==> config.mk <==
export PLATFORM = ihp-sg13g2
export DESIGN_NAME = comment_strip
export DESIGN_NICKNAME = d
export VERILOG_FILES = /design/src/rtl/comment_strip.sv
export SDC_FILE = /design/constraint.sdc
export NUM_CORES = 1
export LEC_CHECK = 0
export ABC_AREA = 1
export BUFFER_PORTS_ARGS = -buffer_cell sg13g2_buf_2
export CAP_MARGIN = 20
export CORE_AREA = 20 20 83 86
export DETAILED_ROUTE_END_ITERATION = 8
export DIE_AREA = 0 0 103 106
export PLACE_DENSITY_LB_ADDON = 0.12
export SYNTH_ARGS = -nofsm -noshare
export SYNTH_HDL_FRONTEND = slang
export SYNTH_SLANG_ARGS = --single-unit
==> constraint.sdc <==
create_clock -name clk -period 1.2 [get_ports clk]
set_clock_uncertainty 0.1 [all_clocks]
set_input_delay 0.24 -clock clk [delete_from_list [all_inputs] [get_ports clk]]
set_output_delay 0.24 -clock clk [all_outputs]
set_load 0.02 [all_outputs]
==> src/rtl/comment_strip.sv <==
// Overwrites C comments in an ASCII stream with FILL, with a fixed two-cycle latency.
// Optional WS_NORM_EN: code bytes that are tab, LF or CR are emitted as a space.
module comment_strip #(
    parameter logic [7:0] FILL = 8'h20
) (
    input  logic       clk,
    input  logic       reset,
    input  logic [7:0] in,
    output logic [7:0] out,
    output logic       in_comment
);

    localparam logic [7:0] SLASH_CH = 8'h2F;
    localparam logic [7:0] STAR_CH  = 8'h2A;
    localparam logic [7:0] NL_CH    = 8'h0A;

    typedef enum logic [2:0] {
        CODE,
        SLASH,
        LINE,
        BLOCK,
        STAR
    } state_t;

    state_t     r_state;
    logic [7:0] r_hold;
    logic       r_blank;

    state_t     w_nextState;
    logic       w_nextBlank;
    logic       w_kill;
    logic [7:0] w_codeByte;

    // The held byte is only blanked retroactively when it is the '/' that opens a comment.
    always_comb begin
        w_kill      = (r_state == SLASH) && ((in == SLASH_CH) || (in == STAR_CH));
        w_nextState = r_state;
        w_nextBlank = 1'b0;
        case (r_state)
            CODE: begin
                if (in == SLASH_CH) begin
                    w_nextState = SLASH;
                end
            end
            SLASH: begin
                if (in == SLASH_CH) begin
                    w_nextState = LINE;
                    w_nextBlank = 1'b1;
                end else if (in == STAR_CH) begin
                    w_nextState = BLOCK;
                    w_nextBlank = 1'b1;
                end else begin
                    w_nextState = CODE;
                end
            end
            LINE: begin
                if (in == NL_CH) begin
                    w_nextState = CODE;
                end else begin
                    w_nextBlank = 1'b1;
                end
            end
            BLOCK: begin
                w_nextBlank = 1'b1;
                if (in == STAR_CH) begin
                    w_nextState = STAR;
                end
            end
            STAR: begin
                w_nextBlank = 1'b1;
                if (in == SLASH_CH) begin
                    w_nextState = CODE;
                end else if (in == STAR_CH) begin
                    w_nextState = STAR;
                end else begin
                    w_nextState = BLOCK;
                end
            end
            default: begin
                w_nextState = CODE;
            end
        endcase

        w_codeByte = r_hold;
`ifdef WS_NORM_EN
        if ((r_hold == 8'h09) || (r_hold == 8'h0A) || (r_hold == 8'h0D)) begin
            w_codeByte = 8'h20;
        end
`endif
    end

    always_ff @(posedge clk) begin
        if (reset) begin
            r_state    <= CODE;
            r_hold     <= FILL;
            r_blank    <= 1'b0;
            out        <= FILL;
            in_comment <= 1'b0;
        end else begin
            out        <= (r_blank || w_kill) ? FILL : w_codeByte;
            in_comment <= r_blank || w_kill;
            r_hold     <= in;
            r_blank    <= w_nextBlank;
            r_state    <= w_nextState;
        end
    end

endmodule

[After elaboration in Yosys (flattened, before gate mapping)]
Cells that the tools add are included.
Word-level totals
  flip-flop bits (word level): 21
  bits of input ports: 10
  output and inout bits: 9
Operators by class
  equal/unequal tests: 10
  mux-type cells: 12
  reduce and logical (&&, ||, !) cells: 7
Operator list (number)
  == test 8 x 6 -> 1 bit, second input constant: 2
  two-way mux 3 bit: 5
  one-hot mux 3 bit (5 select lines): 1
  == test 8 x 4 -> 1 bit, second input constant: 1
  == test 3 x 2 -> 1 bit, second input constant: 2
  != test 2 bit, second input constant: 3
  two-way mux 2 bit: 2
  OR reduction 2 bit: 2
  == test 3 x 1 -> 1 bit, second input constant: 1
  == test 3 bit, second input constant: 1
  logical NOT 3 bit: 1
  two-way mux 1 bit: 3
  one-hot mux 1 bit (3 select lines): 1
  AND reduction 3 bit: 1
  logical OR 1 bit: 2
  logical AND 1 bit: 1

[Logic depth before layout (Yosys ltp)]
Gate-level depths: netlist of run 1.
  depth in word-level cells: 5
  mapped depth: 8

[Worst setup path after synthesis of run 1]
Ideal clock, no wire load.
  kind: input -> register
  start: in in[4]
  end: reg r_state[0]
  setup time: 0.118 ns
  arrival: 0.749 ns
  slack: 0.233 ns
  stages on the path: 6
  cell sequence: nor3_2 nand3_1 nand2_1 nand3_1 nor2_1 nor2b_1
On the way
  cells in the longest elaborated chain, start to end: 4
  elaborated cells on any way between the ends: 12
  those cells by class: eq/ne: 6; mux: 5; reduce/logical: 1
Ends and longest elaborated chain
  start, declared: RTL line 8  | input logic [7:0] in,
  == test 8 x 6 -> 1 bit: RTL line 49, 65, 73
  two-way mux 3 bit or two-way mux 2 bit (tied branches): RTL line 73, 49
  two-way mux 3 bit or two-way mux 2 bit (tied branches): RTL line 71, 46
  one-hot mux 3 bit (5 select lines): RTL line 39  | case (r_state)
  end signal, assigned: RTL line 104  | r_state <= w_nextState;
  end, declared: RTL line 25  | state_t r_state;
Several ways; a longest one is shown, not always the timed one.
A chain may end at the register's enable or synchronous reset.

[Worst setup path in the final report of run 1]
  start: reg r_state[0]
  end: reg r_state[0]
On the way
  cells in the longest elaborated chain, start to end: 3
  elaborated cells on any way between the ends: 10
  those cells by class: eq/ne: 7; mux: 1; reduce/logical: 2
Ends and longest elaborated chain (RTL line)
  == test 3 x 2 -> 1 bit or logical NOT 3 bit (tied branches): 39
  != test 2 bit (no source line)
  AND reduction 3 bit (no source line)
Several ways; a longest one is shown, not always the timed one.

==> out/metrics.yaml, run 1 <==
status: "completed"
final_cells: 137
required_ns: 1.17
min_period_ns: 1.05
crit_arrival_ns: 1.02
reg2reg_slack_ns: 0.15
criticalPathCategory: "flop to flop"
grt_pass1_wl_um: 3950
worst_pin_slew_ns: 0.222
netlist_instances: 91
cts.repair.resized: 0
p_leak_nw: 118
cts_tree: "built"
gp_congestion: 0.472
min_path_type: "input port to flop"
wl_um: 2390
clkTransAtPathRegs_ns: 0.06
syn_to_final_growth_pct: 23.1
min-delay-start: "in[4]"
viasPerCell: 4.55
routedWlPerCell_um: 17.5
grt_pass1_vias: 673
initialDrtViolationCount: 43
final_cell_mix: "buf_2 (23), dfrbpq_1 (21), tiehi (21)"
endpoint_kind: "flop"
cts-root-buf: "buf_2"
route.detailed.drc: 0
dpl.hpwl_um: 1970
ys_seq_area_share_pct: 64.2
holdPathStages: 3
wl_metal2_um: 1550
nFillCells: 228
syn_area_per_cell_sq_um: 17.6
finalHoldViolCount: 0
min_period_over_period_pct: 87.1
fin_hold_ws_ns: 0.0904
finalSetupViolCount: 0
slew_violations: 0
irDropWorstVdd_mv: 4.33
grt_max_degree: 9
synth_cell_types: 17
yosys_warnings: 1
clk_latency_ns: 0.19
cts_sinks: 21
multi_input_area_sq_um: 510
drive_above_1_share_pct: 19.7
ios: 19
rsz0062_at_grt: "no"
grt_overflow_total: 0
relSlewSlack_pct: 91.1
wl_metal4_um: 42
vias: 623
ctsHoldBuffers: 0
start_util_pct: 42.5
final_common_cell: "buf_2"
die_x_um: 103
drv_fanout: 0
die_height_um: 106
numPortBuffers: 18
grtUsageTotal_pct: 3.49
drtAntennaViolNets: 0
grt_antenna_before_repair: 0
diodes: 0
ys_ff_latch: 21
finalCoreUtilization_pct: 52.3
post_cts.repair.setup_buffers: 0
max_cap_viol_count: 0
htree_levels: 2
max_freq_mhz: 957
coreArea_sq_um: 3770
final_nets: 146
cts_made_buffers: 5
sequential_cell_area_sq_um: 1030
die_area_sq_um: 10900
powerDensity_nw_per_um2: 667
rr_startpoint: "r_state[0]"
placed_cells: 129
clock_path_buffers: 2
hold_end: "r_hold[4]"
drt_pass1_iterations: 4
rows: 16
wl_metal3_um: 798
crit_fanout: 4
n_tap_cell: 0
r2r_end: "r_state[0]"
tns_ns: 0
cp-start-kind: "flop"
p_total_mw: 1.31
r2r_cells: 7
netlist_area_sq_um: 1600
flip-flops by register name, summed over array words and instances (netlist names):
name,cells
r_hold,8
r_blank,1
in_comment,1
r_state,3
out,8
how the worst max path moves through the flow:
stage                from  depth (start not counted)    endpoint  slack [ns]
5_1_grt        r_state[0]                          5      out[0]        0.05
2_1_floorplan       in[4]                          6  r_state[0]        0.23
4_1_cts        r_state[0]                          5      out[0]        0.15
3_5_place_dp        in[4]                          7  r_state[0]        0.02
3_3_place_gp        in[4]                          7      out[4]        0.07
6_report       r_state[0]                          7  r_state[0]        0.15
routing by layer:
metal / share of wire, % / GRT usage [%] / vias up
Metal1: - / - / 368
Metal2: 65 / 10.7 / 241
Metal5: 0 / 0 / -
Metal4: 1.8 / 0 / 0
Metal3: 33 / 4.25 / 14
cell type report:
type | instances | share of cell area (%)
clock buffers | 5 | 2.30
inverters | 9 | 2.48
multi-input cells | 59 | 25.9
clock inverters | 3 | 0.828
tie cells | 21 | 7.73
repair buffers | 19 | 8.65
flip-flops and latches | 21 | 52.2
metrics by stage:
step,setup WS (ns),cell area (sq um)
final,0.155,1970
after global routing,0.0459,1970
after CTS,0.147,1970
after detailed placement,0.0214,1910
after global placement,0.0717,1910
after floorplan,0.233,1750
logic make-up (layout without fill, tap and decap cells):
family	after synthesis	count (layout)	synth area share [%]
AND/OR/NAND/NOR	55	55	29.6
flip-flops	21	21	64.2
AO/OA/AOI/OAI	4	4	2.27
other	1	21	0.453
buffers and inverters	10	36	3.51
worst max-delay path, cell delays in order (launching register included):
cell and delay, ns:
dfrbpq_1 0.23, inv_1 0.06, nor3_1 0.19, nor2b_1 0.16, nor2_1 0.05, nand2_1 0.05, nor2_1 0.05, nor2b_1 0.05
synth_stat cells:
cell type / n / area (sq um)
buf_1: 1 / 7.26
nand2_1: 11 / 79.8
inv_1: 9 / 49.0
nand3b_1: 1 / 12.7
tiehi: 1 / 7.26
o21ai_1: 1 / 9.07
nor3_1: 5 / 45.4
nand3_1: 5 / 45.4
dfrbpq_1: 21 / 1030
and2_1: 1 / 9.07
nand2_2: 2 / 21.8
nor2_1: 13 / 94.3
nor2b_1: 14 / 127
nor2b_2: 1 / 12.7
a21oi_1: 3 / 27.2
nor3_2: 1 / 16.3
nand2b_1: 1 / 9.07
power breakdown:
| part | total (mW) | switching [mW] | internal [mW] |
|---|---|---|---|
| logic | 0.104 | 0.0611 | 0.0432 |
| clock network | 0.233 | 0.143 | 0.0905 |
| registers | 0.977 | 0.00795 | 0.969 |
| total | 1.31 | 0.212 | 1.10 |
(Power assumes the default switching activity.)
==> run 2: changes to the inputs <==
Settings changed: ABC_AREA 1 to 0, CAP_MARGIN 20 to unset, CTS_BUF_LIST set to sg13g2_buf_16.
==> run 2 against run 1 <==
Effect of this change:
- sequential share of layout area shrank 6.0 points
- count of clock-buffer cells in the layout is the same
- fmax shrank 1.8%
- synthesized area grew 1.5%
- sequential power shrank 0.6%
- synthesized cell count shrank 5.5%
- critical endpoint is now out[4]
==> out/metrics.yaml, run 2 <==
netlist_area_sq_um: 1630
p_sw_share_pct: 13.6
synth_ff_type: "dfrbpq_1"
crit_fanout: 8
synth_cell_types: 23
route.detailed.drc: 0
syn_area_per_cell_sq_um: 18.9
start_util_pct: 43.1
clk_latency_ns: 0.13
die_height_um: 106
p_leak_nw: 109
drt_pass1_iterations: 4
syn_to_final_growth_pct: 37.2
grt_antenna_before_repair: 0
cts_sinks: 21
final_cells: 140
grt_max_degree: 9
viasPerCell: 4.62
clkPwrFrac_pct: 44.2
ys_seq_area_share_pct: 63.3
final_cell_mix: "dfrbpq_1 (21), tiehi (21), buf_2 (19)"
diodes: 0
irDropWorstVdd_mv: 6.30
reg_top3: "out x8, r_hold x8, r_state x3"
rows: 16
synth_top_area_share_pct: 63.3
cp-start-kind: "input port"
finalSetupViolCount: 0
grt_pass1_wl_um: 3770
min_path_type: "flop to flop"
clock_path_buffers: 2
yosys_warnings: 1
post_cts.repair.setup_buffers: 0
cts_tree: "built"
routedWlPerCell_um: 16.6
min_period_over_period_pct: 88.7
ys_ff_latch: 21
worst_pin_slew_ns: 0.180
vias: 647
max_cap_viol_count: 0
relSlewSlack_pct: 92.8
ctsHoldBuffers: 0
grtUsageTotal_pct: 3.25
cts.repair.resized: 0
ys_top_cells_by_area: "dfrbpq_1 (63%), nor3_1 (5.6%), inv_1 (4.0%)"
max_freq_mhz: 939
tns_ns: 0
ios: 19
drtAntennaViolNets: 0
final_cell_area_sq_um: 2230
synth_common_cells: "dfrbpq_1 (21), inv_1 (12), nor3_1 (10)"
die_area_sq_um: 10900
required_ns: 1.11
coreArea_sq_um: 3770
netlist_instances: 86
die_x_um: 103
initialDrtViolationCount: 26
endpoint_kind: "flop"
grt_overflow_total: 0
cts_made_buffers: 5
drv_fanout: 0
finalHoldViolCount: 0
drive_above_1_share_pct: 22.1
slew_violations: 0
numPortBuffers: 18
crit_arrival_ns: 0.97
criticalPathCategory: "input port to flop"
synth_area_leader_cell: "dfrbpq_1"
min_period_ns: 1.06
status: "completed"
clkTransAtPathRegs_ns: 0.02
dpl.hpwl_um: 1860
powerDensity_nw_per_um2: 837
synth.most_common_cell: "dfrbpq_1"
rsz0062_at_grt: "no"
comb_power_share_pct: 3.7
n_tap_cell: 0
final_nets: 149
p_int_mw: 1.61
htree_levels: 2
grt_pass1_vias: 622
placed_area_sq_um: 1990
power.net_switching_mw: 0.254
gp_congestion: 0.453
p_seq_share_pct: 52.0
placed_cells: 132
wl_um: 2320
cts-root-buf: "buf_16"
run 2: cell types whose count changed after synthesis, moves of 3 or more:
cell,change
nand4_1,+5
nor2_1,-10
nand2_1,-10
nor2b_1,-7
a21o_1,+3
nor3_1,+5
nand3_1,-5
inv_1,+3
run 2: path summary, 6_finish.rpt:
kind,end,slack [ns],cells after the start,from
worst max-delay path,out[4],0.14,7,in[0]
worst min-delay path,out[1],0.15,2,r_hold[1]
worst max register to register,out[4],0.17,6,r_state[0]
worst min register to register,out[1],0.15,2,r_hold[1]
run 2: power groups by stage:
stage          Sequential, mW  Combinational (mW)  Clock (mW)
6_report                0.971              0.0694       0.825
5_1_grt                 0.972              0.0773       0.868
4_1_cts                 0.971              0.0698       0.841
2_1_floorplan           0.983              0.0329           0
3_3_place_gp            0.977              0.0683           0
3_5_place_dp            0.977              0.0690           0
run 2: through the flow:
stage / setup WS (ns) / hold slack [ns] / util [%] / power, mW
2_1_floorplan: 0.104 / 0.143 / - / 1.02
3_3_place_gp: 0.0106 / 0.146 / 52.6 / 1.05
3_5_place_dp: -0.00655 / 0.148 / 52.6 / 1.05
4_1_cts: 0.129 / 0.154 / 59.1 / 1.88
5_1_grt: 0.0623 / 0.164 / 59.1 / 1.92
6_report: 0.135 / 0.154 / 59.1 / 1.87
run 2: area by class of cell:
class / instances / area [sq um]
fill: 206 / 1540
sequential: 21 / 1030
multi-input combinational: 49 / 495
timing repair buffer: 29 / 245
clock buffer: 5 / 227
tie: 21 / 152
inverter: 12 / 65.3
clock inverter: 3 / 16.3
run 2: critical path, cell delays in order:
cell	delay, ns
buf_2	0.08
xnor2_1	0.10
nand4_1	0.16
o21ai_1	0.12
buf_2	0.13
buf_1	0.09
nor3_1	0.04
run 2: logic make-up (layout without fill, tap and decap cells):
kind of cell           Yosys count  in the layout  synth area share, %
AO/OA/AOI/OAI                   10             10                 6.69
XOR/XNOR                         2              2                 1.79
buffers and inverters           15             49                 5.80
flip-flops                      21             21                 63.3
other                            1             21                0.446
AND/OR/NAND/NOR                 37             37                 22.0
run 2: metal layers:
layer	wire (um)	global-route usage [%]
Metal2	1580	10.0
Metal4	18	0
Metal5	0	0
Metal3	720	3.92
==> run 3: changes to the inputs <==
Settings changed: CORE_AREA 20 20 83 86 to 30 30 93 96, DIE_AREA 0 0 103 106 to 0 0 123 126.
==> run 3 against run 2 <==
Effect of this change:
- hold slack about the same
- critical path depth down 1
- die area up 42%
- via count down 5.3%
- sequential share of layout area up 0.42 points
- clock power about the same
- global-route usage down 0.78 points
- register-to-register slack better by 0.02 ns
- final area down 0.90%
- critical endpoint is now out[5]
- largest power group unchanged
- highest routed layer is now Metal3
==> out/metrics.yaml, run 3 (same netlist as run 2, synthesis figures left out) <==
path_buf_inv: 2
required_ns: 1.12
grtUsageTotal_pct: 2.47
reg2reg_slack_ns: 0.19
placed_cells: 129
reg_top3: "out x8, r_hold x8, r_state x3"
slew_violations: 0
p_sw_share_pct: 13.7
htree_levels: 2
min_period_over_period_pct: 86.6
wl_um: 2580
drt_pass1_iterations: 4
post_cts.repair.setup_buffers: 0
p_total_mw: 1.87
clkPwrFrac_pct: 44.3
coreArea_sq_um: 4010
ctsHoldBuffers: 0
viasPerCell: 4.47
cts_tree: "built"
relSlewSlack_pct: 92.6
start_util_pct: 40.5
crit_family: "simple AND/OR/NAND/NOR gates"
clkTransAtPathRegs_ns: 0.02
clk_latency_ns: 0.13
multi_input_area_sq_um: 495
drtAntennaViolNets: 0
tns_ns: 0
p_seq_share_pct: 52.0
die_x_um: 123
drive_above_1_share_pct: 23.4
endpoint_kind: "flop"
grt_pass1_wl_um: 4110
gp_congestion: 0.480
diodes: 0
crit_arrival_ns: 0.96
finalSetupViolCount: 0
cpPeakStageDelay_ns: 0.16
final_cell_mix: "dfrbpq_1 (21), tiehi (21), buf_2 (20)"
status: "completed"
syn_to_final_growth_pct: 35.9
final_nets: 146
vias: 613
grt_antenna_before_repair: 0
rows: 17
cp-start-kind: "input port"
grt_pass1_vias: 663
grt_overflow_total: 0
grt_max_degree: 9
cts-root-buf: "buf_16"
nFillCells: 233
routedWlPerCell_um: 18.8
comb_power_share_pct: 3.7
max_cap_viol_count: 0
cts_made_buffers: 5
rsz0062_at_grt: "no"
crit_fanout: 6
die_area_sq_um: 15500
sequential_cell_area_sq_um: 1030
worst_pin_slew_ns: 0.187
final_cells: 137
min_path_type: "flop to flop"
ios: 19
cts_sinks: 21
p_leak_nw: 123
numPortBuffers: 18
die_height_um: 126
route.detailed.drc: 0
criticalPathCategory: "input port to flop"
finalHoldViolCount: 0
cp_common_cell: "buf_2"
dpl.hpwl_um: 2150
power.net_switching_mw: 0.256
cts.repair.resized: 0
max_freq_mhz: 962
clock_path_buffers: 2
path_cells: "buf_2, and2_2, nand4_1, o21ai_1, buf_2, or3_2"
initialDrtViolationCount: 20
powerDensity_nw_per_um2: 845
p_int_mw: 1.61
min_period_ns: 1.04
drv_fanout: 0
irDropWorstVdd_mv: 2.57
n_tap_cell: 0
crit_slowest_cell: "nand4_1"
## run 3: cell types whose count changed in the layout (fill, tap and decap cells not counted), sizes merged
cell / previous run / this run
buf: 34 / 31
## run 3: worst reg2reg max path: stages, from the launching register on
cell and delay (ns):
dfrbpq_1 0.25, inv_1 0.07, or2_1 0.14, o21ai_1 0.12
buf_2 0.14, or3_2 0.09
## run 3: stage by stage
stage | util [%] | cell area [sq um] | hold WS, ns | setup WS, ns
after detailed placement | 49.0 | 1970 | 0.151 | 0.00445
after CTS | 55.1 | 2210 | 0.152 | 0.144
after global routing | 55.1 | 2210 | 0.165 | 0.0873
final | 55.1 | 2210 | 0.154 | 0.160
after floorplan | - | 1770 | 0.143 | 0.104
after global placement | 49.0 | 1970 | 0.147 | 0.0292
## run 3: per-layer routing
layer | vias to the layer above | GRT usage (%) | wire length (um)
Metal4 | 0 | 0 | 0
Metal2 | 233 | 7.44 | 1800
Metal3 | 0 | 3.02 | 782
Metal1 | 380 | - | -
Metal5 | - | 0 | 0
## run 3: worst paths after layout
| path | from | endpoint | cells past startpoint |
|---|---|---|---|
| setup / recovery | in[1] | out[5] | 6 |
| hold / removal | r_hold[2] | out[2] | 2 |
| setup reg to reg | r_state[0] | out[5] | 5 |
| hold reg to reg | r_hold[2] | out[2] | 2 |
## run 3: power groups by stage
| stage | combinational (mW) | sequential [mW] | clock, mW |
|---|---|---|---|
| 3_5_place_dp | 0.0690 | 0.978 | 0 |
| 5_1_grt | 0.0779 | 0.972 | 0.862 |
| 6_report | 0.0685 | 0.971 | 0.827 |
| 2_1_floorplan | 0.0329 | 0.983 | 0 |
| 4_1_cts | 0.0691 | 0.971 | 0.841 |
| 3_3_place_gp | 0.0681 | 0.977 | 0 |
## run 3: area by class of cell
| type | count | area share, % |
|---|---|---|
| clock buffers | 5 | 10.3 |
| clock inverters | 3 | 0.739 |
| inverters | 12 | 2.96 |
| multi-input cells | 49 | 22.4 |
| flip-flops and latches | 21 | 46.6 |
| tie cells | 21 | 6.90 |
| repair buffers | 26 | 10.2 |
